### config.mk
export PLATFORM = asap7
export DESIGN_NAME = mem_arbiter_flat
export DESIGN_NICKNAME = d
export VERILOG_FILES = /design/src/rtl/mem_arbiter_if.sv /design/src/rtl/mem_arbiter.sv /design/src/flat_wrapper.sv
export SDC_FILE = /design/constraint.sdc
export NUM_CORES = 1
export LEC_CHECK = 0
export BUFFER_PORTS_ARGS = -buffer_cell BUFx2_ASAP7_75t_R
export CAP_MARGIN = 10
export CORE_AREA = 1 1 15.1 15.3
export CORNER = TC
export CTS_CLUSTER_DIAMETER = 10
export DETAILED_ROUTE_END_ITERATION = 7
export DIE_AREA = 0 0 16.1 16.3
export PLACE_DENSITY = 0.69
export SLEW_MARGIN = 20
export SYNTH_ARGS = -nofsm -noshare
export SYNTH_HDL_FRONTEND = slang
export SYNTH_SLANG_ARGS = --single-unit
### constraint.sdc
# times in ps, capacitances in fF
create_clock -name clock -period 1225 [get_ports clock]
set_clock_uncertainty 15 [all_clocks]
set_input_delay 367.5 -clock clock [delete_from_list [all_inputs] [get_ports clock]]
set_output_delay 367.5 -clock clock [all_outputs]
set_load 0.5 [all_outputs]
### src/rtl/mem_arbiter_if.sv
// mem_arbiter_if: cache-side and memory-side bus bundle for mem_arbiter.
// master is the arbiter's view; slave is the caches/memory view.
interface mem_arbiter_if #(
  parameter int XLEN = 32
);
  logic [1:0]      icache_command;
  logic [XLEN-1:0] icache_addr;
  logic [1:0]      dcache_command;
  logic [XLEN-1:0] dcache_addr;
  logic [63:0]     dcache_data;
  logic [3:0]      mem2proc_response;
  logic [63:0]     mem2proc_data;
  logic [3:0]      mem2proc_tag;
  logic [1:0]      proc2mem_command;
  logic [XLEN-1:0] proc2mem_addr;
  logic [63:0]     proc2mem_data;
  logic            icache_grant;
  logic            dcache_grant;
  logic [3:0]      Imem2proc_response;
  logic [3:0]      Dmem2proc_response;
  logic [3:0]      Imem2proc_tag;
  logic [3:0]      Dmem2proc_tag;
  logic [63:0]     Imem2proc_data;
  logic [63:0]     Dmem2proc_data;
  logic [4:0]      outstanding_i;
  logic [4:0]      outstanding_d;
  logic            mem_idle;
  logic            tag_error;

  modport master (
    input  icache_command, icache_addr,
    input  dcache_command, dcache_addr,
    input  dcache_data,
    input  mem2proc_response, mem2proc_data,
    input  mem2proc_tag,
    output proc2mem_command, proc2mem_addr,
    output proc2mem_data,
    output icache_grant, dcache_grant,
    output Imem2proc_response,
    output Dmem2proc_response,
    output Imem2proc_tag, Dmem2proc_tag,
    output Imem2proc_data, Dmem2proc_data,
    output outstanding_i, outstanding_d,
    output mem_idle, tag_error
  );

  modport slave (
    output icache_command, icache_addr,
    output dcache_command, dcache_addr,
    output dcache_data,
    output mem2proc_response, mem2proc_data,
    output mem2proc_tag,
    input  proc2mem_command, proc2mem_addr,
    input  proc2mem_data,
    input  icache_grant, dcache_grant,
    input  Imem2proc_response,
    input  Dmem2proc_response,
    input  Imem2proc_tag, Dmem2proc_tag,
    input  Imem2proc_data, Dmem2proc_data,
    input  outstanding_i, outstanding_d,
    input  mem_idle, tag_error
  );
endinterface

### src/rtl/mem_arbiter.sv
// mem_arbiter: I/D arbiter in front of the single memory bus.
// Data side wins ties; a starvation guard hands icache the bus.
module mem_arbiter #(
  parameter int XLEN         = 32,
  parameter int STARVE_LIMIT = 4,
  parameter int NUM_TAGS     = 15
) (
  input logic           clock,
  input logic           reset,
  mem_arbiter_if.master bus
);
  localparam logic [1:0] BUS_NONE = 2'd0;
  localparam logic [1:0] BUS_LOAD = 2'd1;
  localparam logic [3:0] LIMIT = 4'(STARVE_LIMIT);

  logic                i_req;
  logic                d_req;
  logic                grant_i;
  logic                grant_d;
  logic                accept;
  logic                alloc;
  logic                ret_hit;
  logic                ret_d;
  logic                clash;
  logic [3:0]          starve_cnt;
  logic [3:0]          resp;
  logic [3:0]          rtag;
  logic [3:0]          a_idx;
  logic [3:0]          r_idx;
  logic [NUM_TAGS-1:0] valid;
  logic [NUM_TAGS-1:0] is_d;
  logic [4:0]          out_i;
  logic [4:0]          out_d;
  logic                inc_i;
  logic                inc_d;
  logic                dec_i;
  logic                dec_d;
  logic                drop_i;
  logic                drop_d;

  assign resp  = bus.mem2proc_response;
  assign rtag  = bus.mem2proc_tag;
  assign a_idx = resp - 4'd1;
  assign r_idx = rtag - 4'd1;

  assign i_req = bus.icache_command != BUS_NONE;
  assign d_req = bus.dcache_command != BUS_NONE;

  assign grant_i = i_req &&
                   (!d_req || starve_cnt == LIMIT);
  assign grant_d = d_req && !grant_i;

  assign accept = (grant_i || grant_d) && resp != 4'd0;

  always_comb begin
    bus.proc2mem_command = BUS_NONE;
    bus.proc2mem_addr    = {XLEN{1'b0}};
    unique case (1'b1)
      grant_d: begin
        bus.proc2mem_command = bus.dcache_command;
        bus.proc2mem_addr    = bus.dcache_addr;
      end
      grant_i: begin
        bus.proc2mem_command = bus.icache_command;
        bus.proc2mem_addr    = bus.icache_addr;
      end
      default: ;
    endcase
  end

  assign alloc = accept &&
                 bus.proc2mem_command == BUS_LOAD;

  assign ret_hit = rtag != 4'd0 && valid[r_idx];
  assign ret_d   = is_d[r_idx];

  // An entry freed by a same-cycle return is not a clash
  assign clash = alloc && valid[a_idx] &&
                 !(ret_hit && r_idx == a_idx);

  assign inc_i  = alloc && grant_i;
  assign inc_d  = alloc && grant_d;
  assign dec_i  = ret_hit && !ret_d;
  assign dec_d  = ret_hit && ret_d;
  assign drop_i = clash && !is_d[a_idx];
  assign drop_d = clash && is_d[a_idx];

  always_ff @(posedge clock or negedge reset) begin
    if (!reset) begin
      starve_cnt <= 4'd0;
    end else if (!i_req || (grant_i && accept)) begin
      starve_cnt <= 4'd0;
    end else if (d_req && grant_d && accept &&
                 starve_cnt != LIMIT) begin
      starve_cnt <= starve_cnt + 4'd1;
    end
  end

  always_ff @(posedge clock or negedge reset) begin
    if (!reset) begin
      valid <= '0;
      is_d  <= '0;
    end else begin
      for (int k = 0; k < NUM_TAGS; k++) begin
        if (alloc && a_idx == 4'(k)) begin
          valid[k] <= 1'b1;
          is_d[k]  <= grant_d;
        end else if (ret_hit && r_idx == 4'(k)) begin
          valid[k] <= 1'b0;
        end
      end
    end
  end

  always_ff @(posedge clock or negedge reset) begin
    if (!reset) begin
      out_i <= 5'd0;
      out_d <= 5'd0;
    end else begin
      out_i <= out_i + 5'(inc_i)
             - 5'(dec_i) - 5'(drop_i);
      out_d <= out_d + 5'(inc_d)
             - 5'(dec_d) - 5'(drop_d);
    end
  end

  always_ff @(posedge clock or negedge reset) begin
    if (!reset) begin
      bus.tag_error <= 1'b0;
    end else if (clash ||
                 (rtag != 4'd0 && !ret_hit)) begin
      bus.tag_error <= 1'b1;
    end
  end

  assign bus.icache_grant = grant_i;
  assign bus.dcache_grant = grant_d;
  assign bus.proc2mem_data = bus.dcache_data;

  assign bus.Imem2proc_response =
    grant_i ? resp : 4'd0;
  assign bus.Dmem2proc_response =
    grant_d ? resp : 4'd0;

  assign bus.Imem2proc_tag =
    (ret_hit && !ret_d) ? rtag : 4'd0;
  assign bus.Dmem2proc_tag =
    (ret_hit && ret_d) ? rtag : 4'd0;

  assign bus.Imem2proc_data = bus.mem2proc_data;
  assign bus.Dmem2proc_data = bus.mem2proc_data;

  assign bus.outstanding_i = out_i;
  assign bus.outstanding_d = out_d;

  assign bus.mem_idle = out_i == 5'd0 &&
                        out_d == 5'd0 &&
                        !i_req && !d_req;
endmodule
### src/flat_wrapper.sv
// flat-port wrapper written by rule: the top's interface ports become plain ports
module mem_arbiter_flat 
#(
  parameter int XLEN         = 32,
  parameter int STARVE_LIMIT = 4,
  parameter int NUM_TAGS     = 15
)
  (clock, reset, bus_icache_command, bus_icache_addr, bus_dcache_command, bus_dcache_addr, bus_dcache_data, bus_mem2proc_response, bus_mem2proc_data, bus_mem2proc_tag, bus_proc2mem_command, bus_proc2mem_addr, bus_proc2mem_data, bus_icache_grant, bus_dcache_grant, bus_Imem2proc_response, bus_Dmem2proc_response, bus_Imem2proc_tag, bus_Dmem2proc_tag, bus_Imem2proc_data, bus_Dmem2proc_data, bus_outstanding_i, bus_outstanding_d, bus_mem_idle, bus_tag_error);
  mem_arbiter_if #(.XLEN(XLEN)) bus_i ();
  input logic clock;
  input logic reset;
  input wire logic [$bits(bus_i.icache_command)-1:0] bus_icache_command;
  input wire logic [$bits(bus_i.icache_addr)-1:0] bus_icache_addr;
  input wire logic [$bits(bus_i.dcache_command)-1:0] bus_dcache_command;
  input wire logic [$bits(bus_i.dcache_addr)-1:0] bus_dcache_addr;
  input wire logic [$bits(bus_i.dcache_data)-1:0] bus_dcache_data;
  input wire logic [$bits(bus_i.mem2proc_response)-1:0] bus_mem2proc_response;
  input wire logic [$bits(bus_i.mem2proc_data)-1:0] bus_mem2proc_data;
  input wire logic [$bits(bus_i.mem2proc_tag)-1:0] bus_mem2proc_tag;
  output wire logic [$bits(bus_i.proc2mem_command)-1:0] bus_proc2mem_command;
  output wire logic [$bits(bus_i.proc2mem_addr)-1:0] bus_proc2mem_addr;
  output wire logic [$bits(bus_i.proc2mem_data)-1:0] bus_proc2mem_data;
  output wire logic [$bits(bus_i.icache_grant)-1:0] bus_icache_grant;
  output wire logic [$bits(bus_i.dcache_grant)-1:0] bus_dcache_grant;
  output wire logic [$bits(bus_i.Imem2proc_response)-1:0] bus_Imem2proc_response;
  output wire logic [$bits(bus_i.Dmem2proc_response)-1:0] bus_Dmem2proc_response;
  output wire logic [$bits(bus_i.Imem2proc_tag)-1:0] bus_Imem2proc_tag;
  output wire logic [$bits(bus_i.Dmem2proc_tag)-1:0] bus_Dmem2proc_tag;
  output wire logic [$bits(bus_i.Imem2proc_data)-1:0] bus_Imem2proc_data;
  output wire logic [$bits(bus_i.Dmem2proc_data)-1:0] bus_Dmem2proc_data;
  output wire logic [$bits(bus_i.outstanding_i)-1:0] bus_outstanding_i;
  output wire logic [$bits(bus_i.outstanding_d)-1:0] bus_outstanding_d;
  output wire logic [$bits(bus_i.mem_idle)-1:0] bus_mem_idle;
  output wire logic [$bits(bus_i.tag_error)-1:0] bus_tag_error;
  assign bus_i.icache_command = bus_icache_command;
  assign bus_i.icache_addr = bus_icache_addr;
  assign bus_i.dcache_command = bus_dcache_command;
  assign bus_i.dcache_addr = bus_dcache_addr;
  assign bus_i.dcache_data = bus_dcache_data;
  assign bus_i.mem2proc_response = bus_mem2proc_response;
  assign bus_i.mem2proc_data = bus_mem2proc_data;
  assign bus_i.mem2proc_tag = bus_mem2proc_tag;
  assign bus_proc2mem_command = bus_i.proc2mem_command;
  assign bus_proc2mem_addr = bus_i.proc2mem_addr;
  assign bus_proc2mem_data = bus_i.proc2mem_data;
  assign bus_icache_grant = bus_i.icache_grant;
  assign bus_dcache_grant = bus_i.dcache_grant;
  assign bus_Imem2proc_response = bus_i.Imem2proc_response;
  assign bus_Dmem2proc_response = bus_i.Dmem2proc_response;
  assign bus_Imem2proc_tag = bus_i.Imem2proc_tag;
  assign bus_Dmem2proc_tag = bus_i.Dmem2proc_tag;
  assign bus_Imem2proc_data = bus_i.Imem2proc_data;
  assign bus_Dmem2proc_data = bus_i.Dmem2proc_data;
  assign bus_outstanding_i = bus_i.outstanding_i;
  assign bus_outstanding_d = bus_i.outstanding_d;
  assign bus_mem_idle = bus_i.mem_idle;
  assign bus_tag_error = bus_i.tag_error;
  mem_arbiter #(.XLEN(XLEN), .STARVE_LIMIT(STARVE_LIMIT), .NUM_TAGS(NUM_TAGS)) u_core (.clock(clock), .reset(reset), .bus(bus_i));
endmodule
==> results.cfg, run 1 <==
[status]
status = complete, no violations

[route]
drcViolationCount = 0
drt-vias-per-instance = 7.74
dr_wl_cell_um = 2.72
drtIter0Drc = 163
postRouteWirelength_um = 1910
route.antenna.remaining_nets = 0
vias_post_dr = 5433
dr.pass1.iters = 4

[synthesis]
synthDominantCellAreaShare = 0.248
post_synth_instance_area_sq_um = 68.7
postSynth.asyncResetShare = 1.00
yosysWarnings = 1
ys_seq_elements = 45
proportion_of_synthesized_chip_area_in_sequential_cells = 0.248
gate_count_post_synth = 625
syn_area_per_cell_sq_um = 0.110
ys_types = 30
synth_area_leaders = DFFASRHQNx1, BUFx2, NAND2x1
synth_top_area_cell = DFFASRHQNx1
postSynth.topFlopCell = DFFASRHQNx1

[power_and_ir_drop]
cellPowerDensity_mw_per_mm2 = 3190
vdd.ir_drop.worst_mv = 0.876
power_leakage_nw = 45.7

[grt]
pin_count_of_the_biggest_net_entering_global_routing = 46
globalRouteOverflowTotal = 0
first_global_vias = 4730
grtUsageTotal = 0.0838
grt_pass1_wl_um = 2710

[final_layout]
mostFrequentLayoutCells = BUFx2, NAND2x1, INVx1
layout_commonest_cell = BUFx2
synthToLayoutAreaGrowth_pct = 0.255
fillers = 1004
finish.net_count = 807
final_layout_size_suffix_gt1_frac = 0.388
antenna_cells = 0
final_area_sq_um = 68.8

[timing]
slew-limit-headroom = 0.370
timing_hold_violations_final = 0
timing.setup.tns_ps = 0
unrepaired_setup_endpoints_after_global_routing = no
final.period_utilization = 0.872
min_period_ps = 1069
slew_viol_final = 0
tightestPinTransition_ps = 202
final-setup-viol-count = 0
maxClockFrequency_mhz = 936

[worst_hold_path]
worstHoldEndpoint = u_core.bus.tag_error
min_from = u_core.bus.tag_error
worstHoldPathCells = 1
worst_hold_class = flip-flop to flip-flop

[cts]
num_cts_buffers = 5
clk_latency_ps = 59
clk_pin_slew_worst_paths_ps = 24
post_cts.repair.setup_buffers = 0
cts.htree.levels = 2
clock_tree_from_tritoncts = built
cts_num_sinks = 45
cts_max_path_buffers = 2
clockRootBuffer = BUFx4
cts_repair_resized_insts = 0
cts_hold_buffers = 0

[worst_setup_path]
timing_worst_setup_path_type = primary input to output port
critical_path_peak_fanout = 24
startpoint_type = primary input
setup.reg_to_reg.worst_slack_ps = 577
launching_element_of_the_worst_setup_path = bus_mem2proc_tag[1]
timing.rr.start = u_core.starve_cnt[0]
timing.critical_path.to_type = output port
timing.critical_path.arrival_ps = 686
r2r_end = u_core.bus.outstanding_d[3]
required_ps = 843
r2r.worst_path.cells = 12

[placement]
placement.cell_area_sq_um = 67.9
port_buffers = 141
dp_hpwl_um = 1550
gp_congestion = 0.601

[floorplanning]
design.core.area_sq_um = 197
initial_utilization = 0.348
boundaryPins = 462
die_width_um = 16.1
die_y_um = 16.3
rows = 52
overall_die_area_sq_um = 262

[job]
max-cap-violations = 0
Yosys cell counts, types with 6 or more instances:
cell,instances
AND3x1,13
NAND2x1,52
NOR2x1,21
AND5x1,16
OR3x1,12
OA211x2,28
AO21x1,28
AND4x1,6
AND2x2,15
AO32x1,35
XNOR2x2,23
OR4x1,13
AOI21x1,15
DFFASRHQNx1,45
BUFx2,223
INVx1,47
area by class of cell:
type                            count  area [sq um]  share of cell area
Clock buffer                        8         0.991              0.0144
Inverter                           47          2.06              0.0299
Multi-Input combinational cell    307          33.0               0.480
Sequential cell                    45          17.1               0.248
Tap cell                          104          3.03              0.0440
Tie cell                           45          1.97              0.0286
Timing Repair Buffer              146          10.7               0.156
sequential cells by signal (all words and copies together), names as in the netlist:
name	cells
u_core.is_d	15
u_core.valid	15
u_core.bus.outstanding_d	5
u_core.bus.outstanding_i	5
u_core.starve_cnt	4
u_core.bus.tag_error	1
layer usage:
metal	part of all wire	wire, um	track usage	vias up
M4	0.16	300	0.0433	297
M6	0.014	26	0.0143	0
M5	0.10	196	0.0518	101
M3	0.43	817	0.154	445
M7	0	0	0	-
M2	0.30	571	0.158	2747
M1	-	-	-	1843
logic make-up after synthesis:
| logic type | share of synthesized area |
|---|---|
| compound gates | 0.194 |
| xor+xnor | 0.0561 |
| fa+ha+maj | 0.0119 |
| buf+inv | 0.270 |
| flops | 0.248 |
| other cells | 0.000637 |
| simple gates | 0.218 |
how the worst max path moves through the flow:
stage                                 to  slack (ps)  cells past startpoint
global route        bus_Dmem2proc_tag[2]         147                      9
finish              bus_Dmem2proc_tag[1]         156                      9
CTS                 bus_Dmem2proc_tag[1]         160                      9
detailed placement  bus_Dmem2proc_tag[1]         161                      9
floorplan           bus_Dmem2proc_tag[0]         228                      8
global placement    bus_Dmem2proc_tag[1]         166                      9
per-stage QoR:
stage | power, mW | worst slack, ps | hold slack, ps | instances | util
2_1_floorplan | 0.176 | 228 | 38.2 | 669 | -
3_3_place_gp | 0.191 | 166 | 40.9 | 694 | 0.344
3_5_place_dp | 0.192 | 161 | 41.5 | 694 | 0.344
4_1_cts | 0.221 | 160 | 40.7 | 702 | 0.349
5_1_grt | 0.228 | 147 | 42.6 | 702 | 0.349
6_report | 0.220 | 156 | 40.2 | 702 | 0.349
report_power, final:
| group | switching, mW | total, mW | leakage (nW) | internal (mW) |
|---|---|---|---|---|
| combinational | 0.0509 | 0.110 | 36.4 | 0.0587 |
| sequential | 0.0156 | 0.0810 | 8.08 | 0.0654 |
| clock | 0.0143 | 0.0293 | 1.28 | 0.0150 |
worst max-delay path, stage by stage:
cell and delay, ps:
BUFx2 34, BUFx3 51, NAND2x1 14, OA211x2 37, OA211x2 39, OR4x1 54
AND3x1 37, AND2x2 28, BUFx2 18
(Power assumes the default switching activity.)
==> inputs of run 2 (changes only) <==
CELL_PAD_IN_SITES_DETAIL_PLACEMENT = 1   (was default)
CELL_PAD_IN_SITES_GLOBAL_PLACEMENT = 2   (was default)
CORE_AREA = default   (was 1 1 15.1 15.3)
CORE_MARGIN = 1   (was default)
CORE_UTILIZATION = 21   (was default)
DIE_AREA = default   (was 0 0 16.1 16.3)
PLACE_DENSITY = 0.79   (was 0.69)
clock period = 1050 ps   (was 1225 ps; I/O delays follow)
==> results.cfg, run 2 (same netlist as run 1, synthesis figures left out) <==
[route]
dr_wl_cell_um = 2.82
vias_post_dr = 5396
route.antenna.remaining_nets = 0
drtIter0Drc = 149
drcViolationCount = 0
postRouteWirelength_um = 2060
drt-vias-per-instance = 7.38
dr.pass1.iters = 4

[cts]
cts_repair_resized_insts = 0
cts.htree.levels = 2
clockRootBuffer = BUFx4
cts_num_sinks = 45
post_cts.repair.setup_buffers = 0
clock_tree_from_tritoncts = built
clk_pin_slew_worst_paths_ps = 28
cts_hold_buffers = 0
clk_latency_ps = 60
num_cts_buffers = 5
cts_max_path_buffers = 2

[timing]
slew-limit-headroom = 0.312
timing_hold_violations_final = 0
slew_viol_final = 0
final.period_utilization = 0.926
final-setup-viol-count = 0
maxClockFrequency_mhz = 1030
min_period_ps = 973
timing.setup.tns_ps = 0
tightestPinTransition_ps = 220
unrepaired_setup_endpoints_after_global_routing = no

[power_and_ir_drop]
sw_frac_of_total = 0.383
clkPwrFrac = 0.124
post-layout-total-power_mw = 0.256
p_seq_frac = 0.370
power_leakage_nw = 45.7
power.combinational.fraction = 0.505
total_switching_power_mw = 0.0982
vdd.ir_drop.worst_mv = 0.700
cellPowerDensity_mw_per_mm2 = 3680
p_int_mw = 0.158

[worst_setup_path]
total_number_of_cells_along_the_worst_setup_path = 9
startpoint_type = primary input
max_stage_delay_ps = 56
r2r_end = u_core.bus.outstanding_d[3]
path_cells = BUFx2, BUFx3, NAND2x1, OA211x2, OA211x2, OR4x1, AND3x1, AND2x2, BUFx2
launching_element_of_the_worst_setup_path = bus_mem2proc_tag[1]
timing.critical_path.arrival_ps = 643
crit_path_end = bus_Dmem2proc_tag[1]
required_ps = 720
cp_top_family = simple AND/OR/NAND/NOR gates
timing.rr.start = u_core.starve_cnt[0]
cp.buffers_inverters = 3
r2r.worst_path.cells = 12
timing_worst_setup_path_type = primary input to output port
setup.reg_to_reg.worst_slack_ps = 393
timing.critical_path.to_type = output port
crit_path_top_delay_cell = OR4x1
critical_path_peak_fanout = 23

[final_layout]
fin_cells = 731
layout_commonest_cell = BUFx2
synthToLayoutAreaGrowth_pct = 1.44
finish.net_count = 808
layout_top_registers = u_core.is_d: 15 flops, u_core.valid: 15 flops
fillers = 1631
final_layout_size_suffix_gt1_frac = 0.389
antenna_cells = 0
mostFrequentLayoutCells = BUFx2, NAND2x1, INVx1

[placement]
gp_congestion = 0.597
port_buffers = 141
place.detailed.instances = 723
dp_hpwl_um = 1660

[grt]
grt_pass1_wl_um = 2960
pin_count_of_the_biggest_net_entering_global_routing = 46
globalRouteOverflowTotal = 0
grtUsageTotal = 0.0593
first_global_vias = 4981

[floorplanning]
die_y_um = 20.1
initial_utilization = 0.214
rows = 66
boundaryPins = 462
die_width_um = 20.1
design.core.area_sq_um = 321
overall_die_area_sq_um = 403

[worst_hold_path]
worst_hold_class = flip-flop to flip-flop

[job]
max-cap-violations = 0

[status]
status = complete, no violations
==> run 2: cell count changes in the layout (fill, tap and decap cells not counted) <==
cell / previous run / this run
BUFx10: 2 / 0
BUFx2: 142 / 141
BUFx3: 5 / 6
BUFx8: 0 / 1
INVx5: 0 / 1
INVx6: 0 / 1
==> run 2: how the worst min path moves through the flow <==
stage	startpoint	end	slack (ps)	depth (start not counted)
floorplan	u_core.bus.tag_error	u_core.bus.tag_error	38	1
global placement	u_core.bus.tag_error	u_core.bus.tag_error	40	1
detailed placement	u_core.bus.tag_error	u_core.bus.tag_error	40	1
CTS	u_core.bus.tag_error	u_core.bus.tag_error	39	1
global route	u_core.bus.tag_error	u_core.bus.tag_error	41	1
finish	u_core.bus.tag_error	u_core.bus.tag_error	39	1
==> run 2: final cells by class <==
cell class	instances	area [sq um]	share of cell area
tap	132	3.85	0.0553
multi-input combinational	307	33.0	0.474
timing repair buffer	147	10.8	0.155
clock buffer	6	0.685	0.00984
inverter	47	2.06	0.0295
clock inverter	2	0.219	0.00314
sequential	45	17.1	0.245
tie	45	1.97	0.0283
==> run 2: power groups by stage <==
stage | sequential (mW) | combinational [mW] | clock, mW
4_1_cts | 0.0951 | 0.131 | 0.0327
6_report | 0.0948 | 0.129 | 0.0319
2_1_floorplan | 0.0931 | 0.112 | 0
3_5_place_dp | 0.0968 | 0.131 | 0
5_1_grt | 0.0965 | 0.137 | 0.0339
3_3_place_gp | 0.0965 | 0.130 | 0
==> run 2: through the flow <==
stage	util	cell area (sq um)	setup WS [ps]	hold WS, ps
after floorplan	-	70.6	158	38.2
after global placement	0.214	68.8	83.1	40.3
after detailed placement	0.214	68.8	80.0	40.4
after CTS	0.217	69.7	79.4	39.2
after global routing	0.217	69.7	65.6	40.9
final	0.217	69.7	77.4	38.6
==> run 2: metal layers <==
metal / GRT usage / wire, um / vias to the layer above
M6: 0.00419 / 8 / 0
M3: 0.107 / 886 / 369
M4: 0.0238 / 233 / 263
M1: - / - / 1845
M2: 0.125 / 751 / 2853
M5: 0.0349 / 179 / 66
M7: 0 / 0 / -
==> inputs of run 3 (changes only) <==
ABC_AREA = 1   (was default)
CORE_UTILIZATION = 22   (was 21)
MAX_ROUTING_LAYER = M5   (was default)
PLACE_DENSITY = 0.78   (was 0.79)
==> results.cfg, run 3 <==
[power_and_ir_drop]
vdd.ir_drop.worst_mv = 0.716
sw_frac_of_total = 0.430
p_seq_frac = 0.356
power_leakage_nw = 47.8
power.combinational.fraction = 0.540
cellPowerDensity_mw_per_mm2 = 3770
total_switching_power_mw = 0.123
clkPwrFrac = 0.104
p_int_mw = 0.163

[worst_hold_path]
worstHoldPathCells = 1
worstHoldEndpoint = u_core.valid[14]
worst_hold_class = flip-flop to flip-flop
min_from = u_core.valid[14]

[synthesis]
post_synth_instance_area_sq_um = 74.7
synth_top_area_cell = DFFASRHQNx1
ys_types = 34
postSynth.asyncResetShare = 1.00
proportion_of_synthesized_chip_area_in_sequential_cells = 0.228
syn_area_per_cell_sq_um = 0.115
yosysWarnings = 1
synth_area_leaders = DFFASRHQNx1, BUFx2, OAI21x1
yosys.cell_count.top_type = BUFx2
synthDominantCellAreaShare = 0.228
ys_seq_elements = 45
synth_commonest_cells = BUFx2, INVx1, DFFASRHQNx1, OAI21x1, NOR2x1
postSynth.topFlopCell = DFFASRHQNx1
gate_count_post_synth = 648

[cts]
clock_tree_from_tritoncts = built
num_cts_buffers = 5
cts.htree.levels = 2
clk_latency_ps = 59
cts_hold_buffers = 0
clk_pin_slew_worst_paths_ps = 24
cts_num_sinks = 45
cts_max_path_buffers = 2
clockRootBuffer = BUFx4
post_cts.repair.setup_buffers = 0
cts_repair_resized_insts = 0

[route]
vias_post_dr = 5253
postRouteWirelength_um = 1870
drt-vias-per-instance = 6.88
dr.pass1.iters = 4
drtIter0Drc = 66
drcViolationCount = 0
dr_wl_cell_um = 2.45
route.antenna.remaining_nets = 0

[worst_setup_path]
critical_path_peak_fanout = 13
setup.reg_to_reg.worst_slack_ps = 454
r2r.worst_path.cells = 14
timing.critical_path.to_type = output port
timing.rr.start = u_core.starve_cnt[0]
r2r_end = u_core.bus.outstanding_i[4]
timing.critical_path.arrival_ps = 614
required_ps = 720
timing_worst_setup_path_type = primary input to output port
startpoint_type = primary input

[final_layout]
layout_commonest_cell = BUFx2
finalCoreUtilization = 0.228
antenna_cells = 0
multi_input_comb_area_sq_um = 38.2
synthToLayoutAreaGrowth_pct = 1.50
fillers = 1689
fin_cells = 763
register_area_sq_um = 17.1
layout_top_registers = u_core.is_d: 15 flops, u_core.valid: 15 flops
final_area_sq_um = 75.8
finish.net_count = 838
final_layout_size_suffix_gt1_frac = 0.342
mostFrequentLayoutCells = BUFx2, INVx1, OAI21x1, DFFASRHQNx1, TIEHIx1

[floorplanning]
boundaryPins = 462
initial_utilization = 0.225
die_width_um = 20.4
design.core.area_sq_um = 332
rows = 67
overall_die_area_sq_um = 417
die_y_um = 20.4

[placement]
place.detailed.instances = 755
dp_hpwl_um = 1550
port_buffers = 141
gp_congestion = 0.627
placement.cell_area_sq_um = 75.0

[timing]
unrepaired_setup_endpoints_after_global_routing = no
final.period_utilization = 0.899
hold_slack_ps = 49.2
maxClockFrequency_mhz = 1060
tightestPinTransition_ps = 235
timing_hold_violations_final = 0
slew_viol_final = 0
final-setup-viol-count = 0
slew-limit-headroom = 0.266
min_period_ps = 944
timing.setup.tns_ps = 0

[job]
max-cap-violations = 0

[status]
status = complete, no violations

[grt]
grtUsageTotal = 0.0702
first_global_vias = 5114
pin_count_of_the_biggest_net_entering_global_routing = 54
grt_pass1_wl_um = 2800
globalRouteOverflowTotal = 0
==> run 3: changes by cell type after synthesis, moves of 15 or more <==
cell     delta
OAI21x1    +42
OA211x2    -28
NOR2x1     +21
OAI22x1    +19
AO21x1     -18
BUFx2      -16
INVx1      +16
XNOR2x2    -16
NAND2x1    -15
==> run 3: critical path, cell delays in order <==
cell and delay [ps]:
BUFx2 32, INVx2 25, NAND2x1 53, OAI22x1 27, OAI21x1 32, OAI21x1 24
NOR2x2 43, NOR3x1 30, BUFx2 25
==> run 3: how the worst max path moves through the flow <==
stage	endpoint	startpoint	slack [ps]
after global placement	bus_Imem2proc_tag[1]	bus_mem2proc_tag[1]	113
final	bus_Imem2proc_tag[2]	bus_mem2proc_tag[1]	106
after detailed placement	bus_Imem2proc_tag[2]	bus_mem2proc_tag[1]	109
after global routing	bus_Imem2proc_tag[2]	bus_mem2proc_tag[1]	87
after floorplan	bus_Dmem2proc_tag[0]	bus_mem2proc_tag[1]	190
after CTS	bus_Imem2proc_tag[2]	bus_mem2proc_tag[1]	108
==> run 3: area by class of cell <==
cell class | instances | share of cell area
well taps | 134 | 0.0515
repair buffers | 143 | 0.139
tie cells | 45 | 0.0260
clock inverters | 1 | 0.000962
clock buffers | 7 | 0.0100
inverters | 71 | 0.0437
flip-flops and latches | 45 | 0.225
multi-input cells | 317 | 0.504
==> run 3: per-stage QoR <==
stage | total power [mW] | setup WS, ps
finish | 0.286 | 106
floorplan | 0.235 | 190
CTS | 0.288 | 108
global placement | 0.258 | 113
global route | 0.299 | 87.5
detailed placement | 0.259 | 109
==> run 3: kinds of logic (layout without fill, tap and decap cells) <==
group,Yosys count,after routing,synth area share
buffers and inverters,285,222,0.259
other,1,45,0.000586
and+or+nand+nor,155,155,0.236
DFF,45,45,0.228
AOI/OAI and AO/OA,141,141,0.228
adders and majority gates,4,4,0.0109
xor gates and xnor gates,17,17,0.0367
==> run 3: metal layers <==
metal  track usage  wire length (um)  up-vias
M1               -                 -     1852
M7               -                 0        -
M6               -                 0        0
M5          0.0234               135        0
M3          0.0953               785      288
M4          0.0230               201      355
M2           0.125               748     2758
==> run 3: power by group through the flow <==
stage | clock network, mW | registers (mW) | logic (mW)
6_report | 0.0296 | 0.102 | 0.154
5_1_grt | 0.0321 | 0.103 | 0.163
4_1_cts | 0.0304 | 0.102 | 0.156
3_5_place_dp | 0 | 0.103 | 0.155
3_3_place_gp | 0 | 0.103 | 0.154
2_1_floorplan | 0 | 0.0997 | 0.135
